This run uses the IHP SG13G2 PDK with a modified .lib file. The gates' delay, capacitance and power values were changed, so the results differ from those of the original IHP SG13G2. The other PDK files (.lef, .gds, wire RC) are unchanged.

==> src/rtl/fft_dit4_pkg.sv <==
// fft_dit4_pkg: widths, rounding constant and complex types for the radix-4 DIT combiner
package fft_dit4_pkg;
  localparam int DATA_WIDTH = 21;
  localparam int TWID_WIDTH = 16;
  localparam int SHIFT = 15;
  localparam int OUT_WIDTH = 23;
  localparam int IN_W = DATA_WIDTH + TWID_WIDTH + 1;
  localparam int S1_W = IN_W + 1;
  localparam int S2_W = IN_W + 2;
  localparam logic [S2_W:0] RND = (S2_W + 1)'(1) << (SHIFT - 1);
  typedef struct packed {
    logic signed [IN_W-1:0] r;
    logic signed [IN_W-1:0] i;
  } cplx_in_t;
  typedef struct packed {
    logic signed [OUT_WIDTH-1:0] r;
    logic signed [OUT_WIDTH-1:0] i;
  } cplx_out_t;
endpackage

==> src/rtl/dit4_round_sat.sv <==
// dit4_round_sat: round-half-up by SHIFT bits then clip one component to OUT_WIDTH
module dit4_round_sat
  import fft_dit4_pkg::*;
(
  input  logic signed [S2_W-1:0]      x,
  output logic signed [OUT_WIDTH-1:0] y,
  output logic                        clip
);
  // one extra bit so adding RND to a near-full-scale value cannot wrap
  logic [S2_W:0] t;
  logic [S2_W-SHIFT:0] v;
  assign t = {x[S2_W-1], x} + RND;
  assign v = (S2_W - SHIFT + 1)'(t >> SHIFT);
  assign clip = v[S2_W-SHIFT:OUT_WIDTH-1] != {(S2_W - SHIFT - OUT_WIDTH + 2){v[S2_W-SHIFT]}};
  assign y = clip ? {v[S2_W-SHIFT], {(OUT_WIDTH - 1){~v[S2_W-SHIFT]}}} : v[OUT_WIDTH-1:0];
endmodule

==> src/rtl/dit4_butterfly_round.sv <==
// dit4_butterfly_round: 3-stage radix-4 DIT butterfly with rounding, saturation and sticky clip flag
module dit4_butterfly_round
  import fft_dit4_pkg::*;
(
  input  logic                        clk,
  input  logic                        rst_n,
  input  logic                        in_valid,
  input  logic signed [IN_W-1:0]      x0_r,
  input  logic signed [IN_W-1:0]      x0_i,
  input  logic signed [IN_W-1:0]      x1_r,
  input  logic signed [IN_W-1:0]      x1_i,
  input  logic signed [IN_W-1:0]      x2_r,
  input  logic signed [IN_W-1:0]      x2_i,
  input  logic signed [IN_W-1:0]      x3_r,
  input  logic signed [IN_W-1:0]      x3_i,
  input  logic                        sat_clr,
  output logic                        out_valid,
  output logic signed [OUT_WIDTH-1:0] y0_r,
  output logic signed [OUT_WIDTH-1:0] y0_i,
  output logic signed [OUT_WIDTH-1:0] y1_r,
  output logic signed [OUT_WIDTH-1:0] y1_i,
  output logic signed [OUT_WIDTH-1:0] y2_r,
  output logic signed [OUT_WIDTH-1:0] y2_i,
  output logic signed [OUT_WIDTH-1:0] y3_r,
  output logic signed [OUT_WIDTH-1:0] y3_i,
  output logic                        sat_flag
);
  cplx_in_t x [4];
  cplx_out_t y [4];
  logic signed [S1_W-1:0] s_r [4];
  logic signed [S1_W-1:0] s_i [4];
  logic signed [S2_W-1:0] t_r [4];
  logic signed [S2_W-1:0] t_i [4];
  logic signed [OUT_WIDTH-1:0] q_r [4];
  logic signed [OUT_WIDTH-1:0] q_i [4];
  logic [7:0] clip;
  logic v1, v2;
  assign x[0] = '{r: x0_r, i: x0_i};
  assign x[1] = '{r: x1_r, i: x1_i};
  assign x[2] = '{r: x2_r, i: x2_i};
  assign x[3] = '{r: x3_r, i: x3_i};
  // s0=A+C, s1=A-C, s2=B+D, s3=B-D
  always_ff @(posedge clk or negedge rst_n) begin
    if (!rst_n) begin
      v1 <= 1'b0;
      for (int k = 0; k < 4; k++) begin
        s_r[k] <= '0;
        s_i[k] <= '0;
      end
    end else begin
      v1 <= in_valid;
      if (in_valid) begin
        s_r[0] <= S1_W'(x[0].r) + S1_W'(x[2].r);
        s_i[0] <= S1_W'(x[0].i) + S1_W'(x[2].i);
        s_r[1] <= S1_W'(x[0].r) - S1_W'(x[2].r);
        s_i[1] <= S1_W'(x[0].i) - S1_W'(x[2].i);
        s_r[2] <= S1_W'(x[1].r) + S1_W'(x[3].r);
        s_i[2] <= S1_W'(x[1].i) + S1_W'(x[3].i);
        s_r[3] <= S1_W'(x[1].r) - S1_W'(x[3].r);
        s_i[3] <= S1_W'(x[1].i) - S1_W'(x[3].i);
      end
    end
  end
  // Y1 = s1 - j*s3, Y3 = s1 + j*s3
  always_ff @(posedge clk or negedge rst_n) begin
    if (!rst_n) begin
      v2 <= 1'b0;
      for (int k = 0; k < 4; k++) begin
        t_r[k] <= '0;
        t_i[k] <= '0;
      end
    end else begin
      v2 <= v1;
      if (v1) begin
        t_r[0] <= S2_W'(s_r[0]) + S2_W'(s_r[2]);
        t_i[0] <= S2_W'(s_i[0]) + S2_W'(s_i[2]);
        t_r[2] <= S2_W'(s_r[0]) - S2_W'(s_r[2]);
        t_i[2] <= S2_W'(s_i[0]) - S2_W'(s_i[2]);
        t_r[1] <= S2_W'(s_r[1]) + S2_W'(s_i[3]);
        t_i[1] <= S2_W'(s_i[1]) - S2_W'(s_r[3]);
        t_r[3] <= S2_W'(s_r[1]) - S2_W'(s_i[3]);
        t_i[3] <= S2_W'(s_i[1]) + S2_W'(s_r[3]);
      end
    end
  end
  for (genvar k = 0; k < 4; k++) begin : g_rs
    dit4_round_sat u_r (.x(t_r[k]), .y(q_r[k]), .clip(clip[2*k]));
    dit4_round_sat u_i (.x(t_i[k]), .y(q_i[k]), .clip(clip[2*k+1]));
  end
  always_ff @(posedge clk or negedge rst_n) begin
    if (!rst_n) begin
      out_valid <= 1'b0;
      sat_flag <= 1'b0;
      for (int k = 0; k < 4; k++) y[k] <= '0;
    end else begin
      out_valid <= v2;
      sat_flag <= (v2 && |clip) || (sat_flag && !sat_clr);
      if (v2)
        for (int k = 0; k < 4; k++) y[k] <= '{r: q_r[k], i: q_i[k]};
    end
  end
  assign y0_r = y[0].r;
  assign y0_i = y[0].i;
  assign y1_r = y[1].r;
  assign y1_i = y[1].i;
  assign y2_r = y[2].r;
  assign y2_i = y[2].i;
  assign y3_r = y[3].r;
  assign y3_i = y[3].i;
endmodule
==> config.mk <==
export PLATFORM = ihp-sg13g2
export DESIGN_NAME = dit4_butterfly_round
export DESIGN_NICKNAME = d
export VERILOG_FILES = /design/src/rtl/fft_dit4_pkg.sv /design/src/rtl/dit4_round_sat.sv /design/src/rtl/dit4_butterfly_round.sv
export SDC_FILE = /design/constraint.sdc
export NUM_CORES = 2
export LEC_CHECK = 0
export BUFFER_PORTS_ARGS = -buffer_cell sg13g2_buf_4
export CAP_MARGIN = 20
export CORE_MARGIN = 24
export CORE_UTILIZATION = 68
export CTS_BUF_LIST = sg13g2_buf_8
export DETAILED_ROUTE_END_ITERATION = 10
export LIB_FILES = /design/modified/sg13g2_stdcell_typ_1p20V_25C.lib
export PLACE_DENSITY = 0.87
export SLEW_MARGIN = 5
export SYNTH_ARGS = -nofsm -noshare
export SYNTH_HDL_FRONTEND = slang
export SYNTH_SLANG_ARGS = --single-unit
==> constraint.sdc <==
create_clock -name clk -period 8.85 [get_ports clk]
set_clock_uncertainty 0.15 [all_clocks]
set_input_delay 0.885 -clock clk [delete_from_list [all_inputs] [get_ports clk]]
set_output_delay 0.885 -clock clk [all_outputs]
set_load 0.005 [all_outputs]
==> ihp-sg13g2_excerpts/config.mk <==
# Some lines of ihp-sg13g2/config.mk
# A value set with ?= is a default, which the design's own settings replace.
export DONT_USE_CELLS += \
sg13g2_lgcp_1 \
sg13g2_sighold \
sg13g2_slgcp_1 \
sg13g2_dfrbp_2
export IO_PLACER_V ?= Metal2
export IO_PLACER_H ?= Metal3
export MIN_ROUTING_LAYER    ?= Metal2
export MAX_ROUTING_LAYER    ?= Metal5
==> ihp-sg13g2_excerpts/tech.lef <==
# Some lines of ihp-sg13g2/lef/sg13g2_tech.lef
LAYER Metal1
  TYPE ROUTING ;
  DIRECTION HORIZONTAL ;
  PITCH 0.42 ;
  WIDTH 0.16 ;
END Metal1
LAYER Metal2
  TYPE ROUTING ;
  DIRECTION VERTICAL ;
  PITCH 0.48 ;
  WIDTH 0.20 ;
END Metal2
LAYER Metal3
  TYPE ROUTING ;
  DIRECTION HORIZONTAL ;
  PITCH 0.42 ;
  WIDTH 0.20 ;
END Metal3
LAYER Metal4
  TYPE ROUTING ;
  DIRECTION VERTICAL ;
  PITCH 0.48 ;
  WIDTH 0.20 ;
END Metal4
LAYER Metal5
  TYPE ROUTING ;
  DIRECTION HORIZONTAL ;
  PITCH 0.42 ;
  WIDTH 0.20 ;
END Metal5
# Some lines of ihp-sg13g2/lef/sg13g2_stdcell.lef
SITE CoreSite
  CLASS CORE ;
  SIZE 0.48 BY 3.78 ;
END CoreSite
==> ihp-sg13g2_excerpts/setRC.tcl <==
# Some lines of ihp-sg13g2/setRC.tcl
# Resistance in kohm and capacitance in pF, per um of wire. Final timing uses extracted values instead.
set_layer_rc -layer Metal2 -resistance 2.53519E-03 -capacitance 1.69121E-04
set_layer_rc -layer Metal3 -resistance 1.54329E-03 -capacitance 1.82832E-04
set_layer_rc -layer Metal4 -resistance 6.31424E-04 -capacitance 1.66454E-04
set_layer_rc -layer Metal5 -resistance 6.84051E-04 -capacitance 8.57431E-05
set_wire_rc -signal -resistance 2.07259E-03 -capacitance 1.73072E-04
set_wire_rc -clock -resistance 2.48603E-03 -capacitance 1.44812E-04
==> ihp-sg13g2_excerpts/modified/cells.lib <==
/* modified .lib: these are not the original PDK's values */
/* Excerpt of the modified library that the flow read. It holds, for a selection of cell families,
   the type with the most total area after synthesis. It also covers part of the worst setup path
   after layout. Delay tables are given for some arcs of that path, cut to the rows and columns near
   its slews and loads. Of an arc's conditions, only those that set its delay on the path are kept.
   The other tables are samples, cut to their first index points. Everything else is left out. */
/* /design/modified/sg13g2_stdcell_typ_1p20V_25C.lib (modified) */
library (sg13g2_stdcell_typ_1p20V_25C) {
  delay_model : table_lookup;
  capacitive_load_unit (1,pf);
  leakage_power_unit : "1pW";
  time_unit : "1ns";
  voltage_unit : "1V";
  nom_voltage : 1.2;
  power_lut_template (POWER_7x7ds1) {
    variable_1 : input_transition_time;
    variable_2 : total_output_net_capacitance;
  }
  lu_table_template (TIMING_DELAY_7x7ds1) {
    variable_1 : input_net_transition;
    variable_2 : total_output_net_capacitance;
  }
  power_lut_template (passive_POWER_7x1ds1) {
    variable_1 : input_transition_time;
  }
  cell (sg13g2_a21oi_1) {
    area : 9.072;
    cell_leakage_power : 67.5414;
    pin (Y) {
      direction : "output";
      function : "!((A1*A2)+B1)";
    }
    pin (A1) {
      direction : "input";
      capacitance : 0.00289336;
    }
    pin (A2) {
      direction : "input";
      capacitance : 0.00292751;
    }
    pin (B1) {
      direction : "input";
      capacitance : 0.00276316;
    }
  }
  cell (sg13g2_a221oi_1) {
    area : 14.5152;
    pin (Y) {
      direction : "output";
      function : "!((A1*A2)+(B1*B2)+C1)";
      timing () {
        related_pin : "B1";
        timing_sense : negative_unate;
        timing_type : combinational;
        when : "(A1 * !A2 * B2 * !C1)";
        cell_rise (TIMING_DELAY_7x7ds1) {
          index_1 ("0.0186, 0.0966, 0.174, 0.3294");
          index_2 ("0.001, 0.0234, 0.039");
          values ( \
            "0.0935269, 0.290307, 0.425111", \
            "0.119663, 0.319431, 0.45482", \
            "0.138754, 0.344879, 0.480608", \
            "0.166539, 0.394234, 0.532748" \
          );
        }
      }
    }
    pin (A1) {
      direction : "input";
      capacitance : 0.00284789;
    }
    pin (A2) {
      direction : "input";
      capacitance : 0.00288237;
    }
    pin (B1) {
      direction : "input";
      capacitance : 0.00280755;
    }
    pin (B2) {
      direction : "input";
      capacitance : 0.00289977;
    }
    pin (C1) {
      direction : "input";
      capacitance : 0.00274166;
    }
  }
  cell (sg13g2_and2_1) {
    area : 9.072;
    cell_leakage_power : 81.1899;
    pin (X) {
      direction : "output";
      function : "(A*B)";
    }
    pin (A) {
      direction : "input";
      capacitance : 0.00292394;
    }
    pin (B) {
      direction : "input";
      capacitance : 0.00291654;
    }
  }
  cell (sg13g2_and4_1) {
    area : 14.5152;
    pin (X) {
      direction : "output";
      function : "(A*B*C*D)";
      timing () {
        related_pin : "B";
        timing_sense : positive_unate;
        timing_type : combinational;
        cell_rise (TIMING_DELAY_7x7ds1) {
          index_1 ("0.0186, 0.0966, 0.174");
          index_2 ("0.001, 0.0234");
          values ( \
            "0.13141, 0.217121", \
            "0.161757, 0.247761", \
            "0.185977, 0.273486" \
          );
        }
      }
    }
    pin (A) {
      direction : "input";
      capacitance : 0.00272524;
    }
    pin (B) {
      direction : "input";
      capacitance : 0.00287016;
    }
    pin (C) {
      direction : "input";
      capacitance : 0.00286487;
    }
    pin (D) {
      direction : "input";
      capacitance : 0.00287402;
    }
  }
  cell (sg13g2_buf_1) {
    area : 7.2576;
    cell_leakage_power : 58.468;
    pin (X) {
      direction : "output";
      function : "A";
    }
    pin (A) {
      direction : "input";
      capacitance : 0.00226339;
    }
  }
  cell (sg13g2_buf_4) {
    area : 14.5152;
    pin (X) {
      direction : "output";
      function : "A";
      timing () {
        related_pin : "A";
        timing_sense : positive_unate;
        timing_type : combinational;
        cell_fall (TIMING_DELAY_7x7ds1) {
          index_1 ("0.0186, 0.0966, 0.174");
          index_2 ("0.001, 0.0936");
          values ( \
            "0.0399645, 0.0810534", \
            "0.0639009, 0.105635", \
            "0.079696, 0.122765" \
          );
        }
      }
    }
    pin (A) {
      direction : "input";
      capacitance : 0.00370215;
    }
  }
  cell (sg13g2_dfrbpq_1) {
    area : 48.9888;
    cell_leakage_power : 301.204;
    pin (Q) {
      direction : "output";
      function : "IQ";
      timing () {
        related_pin : "CLK";
        timing_sense : non_unate;
        timing_type : rising_edge;
        cell_rise (TIMING_DELAY_7x7ds1) {
          index_1 ("0.0186, 0.0966, 0.174");
          index_2 ("0.001, 0.0234, 0.039");
          values ( \
            "0.121923, 0.172814, 0.2066", \
            "0.151229, 0.202568, 0.236445", \
            "0.171251, 0.222495, 0.256363" \
          );
        }
      }
    }
    pin (CLK) {
      direction : "input";
      capacitance : 0.00321283;
      internal_power () {
        rise_power (passive_POWER_7x1ds1) {
          index_1 ("0.0186, 0.0966, 0.174");
          values ( \
            "0.00972118, 0.00938124, 0.00940447" \
          );
        }
      }
    }
    pin (D) {
      direction : "input";
      capacitance : 0.00164676;
    }
    pin (RESET_B) {
      direction : "input";
      capacitance : 0.00590053;
    }
    ff (IQ,IQN) {
      clear : "RESET_B'";
      clocked_on : "CLK";
      next_state : "D";
    }
  }
  cell (sg13g2_inv_1) {
    area : 5.4432;
    cell_leakage_power : 32.1316;
    pin (Y) {
      direction : "output";
      function : "!(A)";
      timing () {
        related_pin : "A";
        timing_sense : negative_unate;
        timing_type : combinational;
        cell_rise (TIMING_DELAY_7x7ds1) {
          index_1 ("0.0186, 0.0966, 0.174");
          index_2 ("0.001, 0.0234");
          values ( \
            "0.0193308, 0.0798031", \
            "0.0374434, 0.119736", \
            "0.0464917, 0.151368" \
          );
        }
      }
    }
    pin (A) {
      direction : "input";
      capacitance : 0.00295347;
    }
  }
  cell (sg13g2_mux2_1) {
    area : 18.144;
    cell_leakage_power : 108.389;
    pin (X) {
      direction : "output";
      function : "(!S*A0)+(S*A1)";
      timing () {
        related_pin : "A1";
        timing_sense : positive_unate;
        timing_type : combinational;
        cell_fall (TIMING_DELAY_7x7ds1) {
          index_1 ("0.0186, 0.0966");
          index_2 ("0.001, 0.0234");
          values ( \
            "0.0737151, 0.130544", \
            "0.097793, 0.155372" \
          );
        }
      }
    }
    pin (A0) {
      direction : "input";
      capacitance : 0.00272494;
    }
    pin (A1) {
      direction : "input";
      capacitance : 0.00282692;
    }
    pin (S) {
      direction : "input";
      capacitance : 0.0049493;
    }
  }
  cell (sg13g2_nand2_1) {
    area : 7.2576;
    cell_leakage_power : 57.6844;
    pin (Y) {
      direction : "output";
      function : "!(A*B)";
      timing () {
        related_pin : "A";
        timing_sense : negative_unate;
        timing_type : combinational;
        cell_rise (TIMING_DELAY_7x7ds1) {
          index_1 ("0.0186, 0.0966, 0.174");
          index_2 ("0.001, 0.0234, 0.039");
          values ( \
            "0.0181744, 0.0694882, 0.104077", \
            "0.0349645, 0.10361, 0.139433", \
            "0.0433434, 0.130646, 0.170747" \
          );
        }
      }
    }
    pin (A) {
      direction : "input";
      capacitance : 0.00337654;
    }
    pin (B) {
      direction : "input";
      capacitance : 0.0034844;
    }
  }
  cell (sg13g2_nor2_1) {
    area : 7.2576;
    cell_leakage_power : 53.9003;
    pin (Y) {
      direction : "output";
      function : "!(A+B)";
    }
    pin (A) {
      direction : "input";
      capacitance : 0.00282783;
    }
    pin (B) {
      direction : "input";
      capacitance : 0.00271473;
    }
  }
  cell (sg13g2_nor4_1) {
    area : 10.8864;
    pin (Y) {
      direction : "output";
      function : "!(A+B+C+D)";
      timing () {
        related_pin : "A";
        timing_sense : negative_unate;
        timing_type : combinational;
        cell_fall (TIMING_DELAY_7x7ds1) {
          index_1 ("0.0966, 0.174, 0.3294");
          index_2 ("0.001, 0.0234");
          values ( \
            "0.0550124, 0.113572", \
            "0.0733917, 0.145926", \
            "0.0990574, 0.195658" \
          );
        }
      }
    }
    pin (A) {
      direction : "input";
      capacitance : 0.00277768;
    }
    pin (B) {
      direction : "input";
      capacitance : 0.00279279;
    }
    pin (C) {
      direction : "input";
      capacitance : 0.00276427;
    }
    pin (D) {
      direction : "input";
      capacitance : 0.00263431;
    }
  }
  cell (sg13g2_o21ai_1) {
    area : 9.072;
    cell_leakage_power : 60.7872;
    pin (Y) {
      direction : "output";
      function : "!((A1+A2)*B1)";
      timing () {
        related_pin : "B1";
        timing_sense : negative_unate;
        timing_type : combinational;
        when : "(!A1 * A2)";
        cell_rise (TIMING_DELAY_7x7ds1) {
          index_1 ("0.174, 0.3294");
          index_2 ("0.001, 0.0234");
          values ( \
            "0.0700138, 0.205464", \
            "0.089888, 0.270565" \
          );
        }
      }
      internal_power () {
        related_pin : "B1";
        rise_power (POWER_7x7ds1) {
          index_1 ("0.0186, 0.0966");
          index_2 ("0.001, 0.0234");
          values ( \
            "0.00181245, 0.00236207", \
            "0.00164831, 0.00210947" \
          );
        }
      }
    }
    pin (A1) {
      direction : "input";
      capacitance : 0.00374242;
    }
    pin (A2) {
      direction : "input";
      capacitance : 0.00370807;
    }
    pin (B1) {
      direction : "input";
      capacitance : 0.00356269;
    }
  }
  cell (sg13g2_or2_1) {
    area : 9.072;
    cell_leakage_power : 104.554;
    pin (X) {
      direction : "output";
      function : "(A+B)";
    }
    pin (A) {
      direction : "input";
      capacitance : 0.00246875;
    }
    pin (B) {
      direction : "input";
      capacitance : 0.00229712;
    }
  }
  cell (sg13g2_or3_1) {
    area : 12.7008;
    pin (X) {
      direction : "output";
      function : "(A+B+C)";
      timing () {
        related_pin : "B";
        timing_sense : positive_unate;
        timing_type : combinational;
        cell_fall (TIMING_DELAY_7x7ds1) {
          index_1 ("0.0186, 0.0966, 0.174");
          index_2 ("0.001, 0.0234");
          values ( \
            "0.116577, 0.184816", \
            "0.142208, 0.21069", \
            "0.161224, 0.231145" \
          );
        }
      }
    }
    pin (A) {
      direction : "input";
      capacitance : 0.00259423;
    }
    pin (B) {
      direction : "input";
      capacitance : 0.00252763;
    }
    pin (C) {
      direction : "input";
      capacitance : 0.00240308;
    }
  }
  cell (sg13g2_xnor2_1) {
    area : 14.5152;
    cell_leakage_power : 103.227;
    pin (Y) {
      direction : "output";
      function : "!(A^B)";
      timing () {
        related_pin : "A";
        timing_sense : positive_unate;
        timing_type : combinational;
        when : "B";
        cell_fall (TIMING_DELAY_7x7ds1) {
          index_1 ("0.0186, 0.0966");
          index_2 ("0.001, 0.0234, 0.039");
          values ( \
            "0.0598021, 0.141078, 0.195071", \
            "0.0896566, 0.171103, 0.225221" \
          );
        }
      }
      internal_power () {
        related_pin : "B";
        rise_power (POWER_7x7ds1) {
          index_1 ("0.0186, 0.0966");
          index_2 ("0.001, 0.0234");
          values ( \
            "0.00620463, 0.00617885", \
            "0.00594163, 0.00606459" \
          );
        }
      }
    }
    pin (A) {
      direction : "input";
      capacitance : 0.00528448;
    }
    pin (B) {
      direction : "input";
      capacitance : 0.00478301;
    }
  }
}
# results with the modified .lib
# Cells and area after synthesis, for the excerpt's cell types

Cells by type:

| cell type                     | count | area of all instances (um^2) |
|---|---|---|
| dfrbpq_1                      | 704   | 34488.1 |
| o21ai_1                       | 953   | 8645.6 |
| xnor2_1                       | 536   | 7780.1 |
| buf_1                         | 911   | 6611.7 |
| a21oi_1                       | 652   | 5914.9 |
| nor2_1                        | 750   | 5443.2 |
| nand2_1                       | 634   | 4601.3 |
| inv_1                         | 535   | 2912.1 |
| mux2_1                        | 133   | 2413.2 |
| a221oi_1                      | 94    | 1364.4 |
| and2_1                        | 96    | 870.9 |
| or2_1                         | 95    | 861.8 |
| nor4_1                        | 57    | 620.5 |
| or3_1                         | 35    | 444.5 |
| and4_1                        | 24    | 348.4 |
| buf_4                         | 18    | 261.3 |
| types not in the excerpt (27) | 1541  | 17137.0 |
| total                         | 7768  | 100719.1 |

# Worst setup path after layout, arc by arc

Extracted parasitics: loads include the wires, and delays are computed at the effective capacitance, not at the whole load.

Kind: input port to flip-flop
Arrival at the input port: 0.8850 ns

Arcs:

| cell type | timing arc | edge in and out | input wire delay (ns) | input slew (ns) | fanout | load capacitance (pF) | cell delay (ns) |
|---|---|---|---|---|---|---|---|
| buf_4     | A to X     | fall to fall    | 0.0001                | 0.0001          | 5      | 0.0254                | 0.0449 |
| a21o_1    | A2 to X    | fall to fall    | 0.0004                | 0.0208          | 2      | 0.0103                | 0.1256 |
| a221oi_1  | B2 to Y    | fall to rise    | 0.0001                | 0.0465          | 3      | 0.0146                | 0.2345 |
| o21ai_1   | A1 to Y    | rise to fall    | 0.0002                | 0.2358          | 3      | 0.0123                | 0.1821 |
| a221oi_1  | B1 to Y    | fall to rise    | 0.0002                | 0.1245          | 3      | 0.0119                | 0.2249 |
| nor4_1    | A to Y     | rise to fall    | 0.0002                | 0.2046          | 1      | 0.0030                | 0.0855 |
| or3_1     | B to X     | fall to fall    | 0.0000                | 0.0557          | 4      | 0.0204                | 0.1876 |
| a221oi_1  | B1 to Y    | fall to rise    | 0.0004                | 0.0810          | 2      | 0.0244                | 0.3220 |
| o21ai_1   | A2 to Y    | rise to fall    | 0.0008                | 0.3504          | 2      | 0.0128                | 0.1956 |
| a21oi_2   | A2 to Y    | fall to rise    | 0.0002                | 0.1403          | 2      | 0.0101                | 0.1143 |
| a221oi_1  | A1 to Y    | rise to fall    | 0.0001                | 0.0742          | 3      | 0.0239                | 0.1795 |
| o21ai_1   | A1 to Y    | fall to rise    | 0.0007                | 0.1723          | 1      | 0.0042                | 0.1546 |
| and4_1    | B to X     | rise to rise    | 0.0000                | 0.1015          | 2      | 0.0138                | 0.2122 |
| a21o_1    | A2 to X    | rise to rise    | 0.0003                | 0.0816          | 2      | 0.0101                | 0.1374 |
| a21oi_1   | A1 to Y    | rise to fall    | 0.0001                | 0.0532          | 8      | 0.0417                | 0.2234 |
| o21ai_1   | B1 to Y    | fall to rise    | 0.0008                | 0.2438          | 1      | 0.0035                | 0.0961 |
| and4_1    | B to X     | rise to rise    | 0.0000                | 0.0806          | 1      | 0.0037                | 0.1661 |
| a21oi_1   | A2 to Y    | rise to fall    | 0.0000                | 0.0428          | 2      | 0.0130                | 0.1023 |
| xnor2_1   | A to Y     | fall to fall    | 0.0002                | 0.0901          | 1      | 0.0052                | 0.1026 |
| mux2_1    | A1 to X    | fall to fall    | 0.0000                | 0.0493          | 1      | 0.0026                | 0.0873 |

Arrival time: 4.0682 ns
Required time: 8.8520 ns
Slack: 4.7838 ns

# results with the modified .lib
==> flow_summary_export.csv <==
group,metric,value,unit
outcome,run_status,"complete, but fails checks",
outcome,violations,"max-fanout violations",
sta,period_needed,4066,ps
logic_synthesis,synthMuxAreaShare,2.396,%
final_layout,final_cell_mix,"953 x o21ai_1, 750 x nor2_1, 704 x dfrbpq_1",
final_layout,nNetsFinal,8087,
final_layout,final_cells,7789,
power,p_seq_share,49.7,%
power,p_per_area,111.4,nW/µm²
critical_path,cp_max_fo,8,
detailed_routing,ant_nets,0,
cts,tritoncts,"done",
power,peakVddDrop,0.002863,V
cts,holdBufCountCts,0,
hold_path,worstHoldPathType,"reg2reg",
detailed_routing,num_vias,51560,
floorplan,start_util,68.62,%
cts,clkLatencyLatePin,240,ps
run,drv_cap,0,
global_routing,grt_util_all_layers,14.70,%
detailed_routing,vias_per_cell,6.620,
placement,io_buffers,493,
critical_path,max_stage_delay,320,ps
global_routing,antenna_found_initial,2,
global_routing,grt_pass1_vias,48740,
sta,maxSlewViolCount,0,
power,leakage,1.665,µW
global_routing,grt_pass1_wl,333.7,mm
logic_synthesis,ys_types,43,
floorplan,ioPinCount,494,
cts,cts_resized,0,
logic_synthesis,syn_area_per_cell,12.97,µm²
final_layout,diodes,0,
logic_synthesis,synth_xor_area_share,12.08,%
sta,relSlewSlack,74.73,%
cts,cts-buffers-inserted,106,
critical_path,cp-start-kind,"primary input",
cts,cts_buffer_depth,3,
cts,postCtsSetupBuffers,0,
critical_path,endpoint_kind,"flip-flop",
logic_synthesis,synth_seq_cells,704,
power,switchingPower,4027,µW
sta,max_slew.worst_pin.slew,633.6,ps
cts,cts.reportedPaths.clkPinSlew,20,ps
global_routing,grt_overflow,0,
cts,clock_sinks,704,
logic_synthesis,synthesis.area,100700,µm²
final_layout,drive_above_1_share,8.358,%
detailed_routing,drc,0,
logic_synthesis,synth_comb_area_leader,"simple AND/OR/NAND/NOR gates",
critical_path,crit_buf_inv,1,
logic_synthesis,yosys.area_share.simple,22.13,%
logic_synthesis,ys.flop_type,"dfrbpq_1",
floorplan,die-height,432.9,µm
sta,setup_viol,0,
sta,final.setup.tns,0,ps
floorplan,die_area,187400,µm²
critical_path,critPathKind,"in2reg",
power,combPwrFrac,36.0,%
logic_synthesis,syn_inst,7768,
global_routing,grt_max_degree,17,
final_layout,fill_cells,6886,
detailed_routing,detail_route.iter0.violations,3629,
floorplan,num_rows,101,
sta,finalHoldViolCount,0,
logic_synthesis,synth_compound_area_share,18.37,%
sta,rsz0062_at_grt,"no",
critical_path,required,8850,ps
placement,place_ws,4629,ps
floorplan,core_area,146800,µm²
final_layout,ff_latch_area,34490,µm²
placement,dp.cells,7671,
logic_synthesis,yosysSeqAreaShare,34.24,%
logic_synthesis,synth_warnings,1,
placement,globalplace.congestion,0.6070,
logic_synthesis,syn_nets,8076,
detailed_routing,wl_per_cell,28.45,µm
sta,drv_fanout,1,
sta,setup_slack,4784,ps
sta,clock.fmax,245.9,MHz
detailed_routing,firstDrtPassIters,5,
sta,period_share,45.95,%
cts,htreeDepth,4,
floorplan,fp.dieW,432.9,µm
placement,dp_hpwl,184.7,mm
final_layout,area_delta_synth_final,4.920,%
critical_path,path_cells,"buf_4 > a21o_1 > a221oi_1 > o21ai_1 > a221oi_1 > nor4_1 > or3_1 > a221oi_1 > o21ai_1 > a21oi_2 > a221oi_1 > o21ai_1 > and4_1 > a21o_1 > a21oi_1 > o21ai_1 > and4_1 > a21oi_1 > xnor2_1 > mux2_1",
critical_path,cp_top_family,"compound AO/OA/AOI/OAI gates",
final_layout,multi_input_area,55370,µm²
critical_path,worstPathArrival,4070,ps
power,netSwitchingFraction,34.20,%
power,internal-power,7747,µW
power,pwr-share-clk,14.3,%
detailed_routing,totalWireLength,221.6,mm
cts,root_buffer,"buf_8",
critical_path,slowest_stage,"a221oi_1",
final_layout,final_common_cell,"o21ai_1",
floorplan,taps,0,
## path summary, 6_finish.rpt
path,from,endpoint,slack (ps),cells past startpoint
hold / removal,s_r[27]$_DFFE_PN0P_,s_r[27]$_DFFE_PN0P_,90,1
min in group asynchronous,rst_n,t_i[76]$_DFFE_PN0P_,670,1
setup reg to reg,s_r[39]$_DFFE_PN0P_,t_r[159]$_DFFE_PN0P_,5280,19
setup / recovery,x2_r[0],s_r[154]$_DFFE_PN0P_,4780,20
hold reg to reg,s_r[27]$_DFFE_PN0P_,s_r[27]$_DFFE_PN0P_,90,1
max in group asynchronous,rst_n,s_r[131]$_DFFE_PN0P_,6610,9
## power groups by stage
stage | Clock [µW] | Sequential [µW] | Combinational [µW]
finish | 1690 | 5850 | 4230
global route | 1790 | 5960 | 4670
CTS | 1680 | 5850 | 4210
detailed placement | 0 | 5860 | 4180
global placement | 0 | 5820 | 4040
floorplan | 0 | 5340 | 3350
## logic make-up after synthesis
| logic type | count (synthesis) |
|---|---|
| simple gates | 2634 |
| compound gates | 1914 |
| buf+inv | 1545 |
| xor+xnor | 838 |
| flops | 704 |
| mux | 133 |
## stage by stage
stage               hold slack [ps]  utilization (%)  cell area (µm²)  power [µW]
floorplan                    -1.607                -           100700        8690
global placement              78.19            70.15           103000        9859
detailed placement            85.68            70.15           103000       10040
CTS                           91.39            71.99           105700       11740
global route                  97.31            71.99           105700       12430
finish                        90.53            71.99           105700       11770
## worst register-to-register path, stage by stage (launching register included)
cell and delay [ps]:
dfrbpq_1 230, a22oi_1 120, nor3_1 120, o21ai_1 130, a221oi_1 390, a21oi_1 270, nor4_1 220, o21ai_1 170
a22oi_1 180, nor4_1 80, nor4_1 160, nand3_1 140, a21oi_1 220, a221oi_1 180, a22oi_1 130, or3_1 140
a221oi_1 60, or3_1 190, o21ai_1 130, o21ai_1 80
## registers in the layout, summed over array words and instances, names as in the netlist
name / flops
y3_r: 23
out_valid: 1
sat_flag: 1
y2_r: 23
s_i: 154
y3_i: 23
s_r: 154
t_i: 104
y1_i: 23
y1_r: 23
y0_r: 23
y2_i: 23
t_r: 104
v1: 1
y0_i: 23
v2: 1
## cells in the mapped netlist, drive strengths merged (101+ instances only)
cell type	n	share of area, %
nand2	636	4.6
or2	101	0.92
xor2	302	4.4
a21oi	664	6.0
mux2	133	2.4
nor3	125	1.1
nor2b	201	1.8
nor2	751	5.4
o21ai	953	8.6
dfrbpq	704	34
a21o	106	1.3
inv	538	2.9
buf	1006	7.9
xnor2	536	7.7
nand3	226	2.0
nand2b	241	2.2
## cell type report
type | instances | share of cell area (%)
clock buffers | 113 | 2.522
repair buffers | 910 | 9.635
inverters | 538 | 2.776
multi-input cells | 5519 | 52.40
clock inverters | 5 | 0.03262
flip-flops and latches | 704 | 32.64
## layer usage
layer | GRT usage, % | wire length (µm) | vias up
Metal5 | 0.3998 | 2108 | -
Metal4 | 0.7301 | 14060 | 84
Metal3 | 24.52 | 101800 | 2136
Metal2 | 34.03 | 103700 | 23510
Metal1 | - | - | 25840
(Power assumes the default switching activity.)
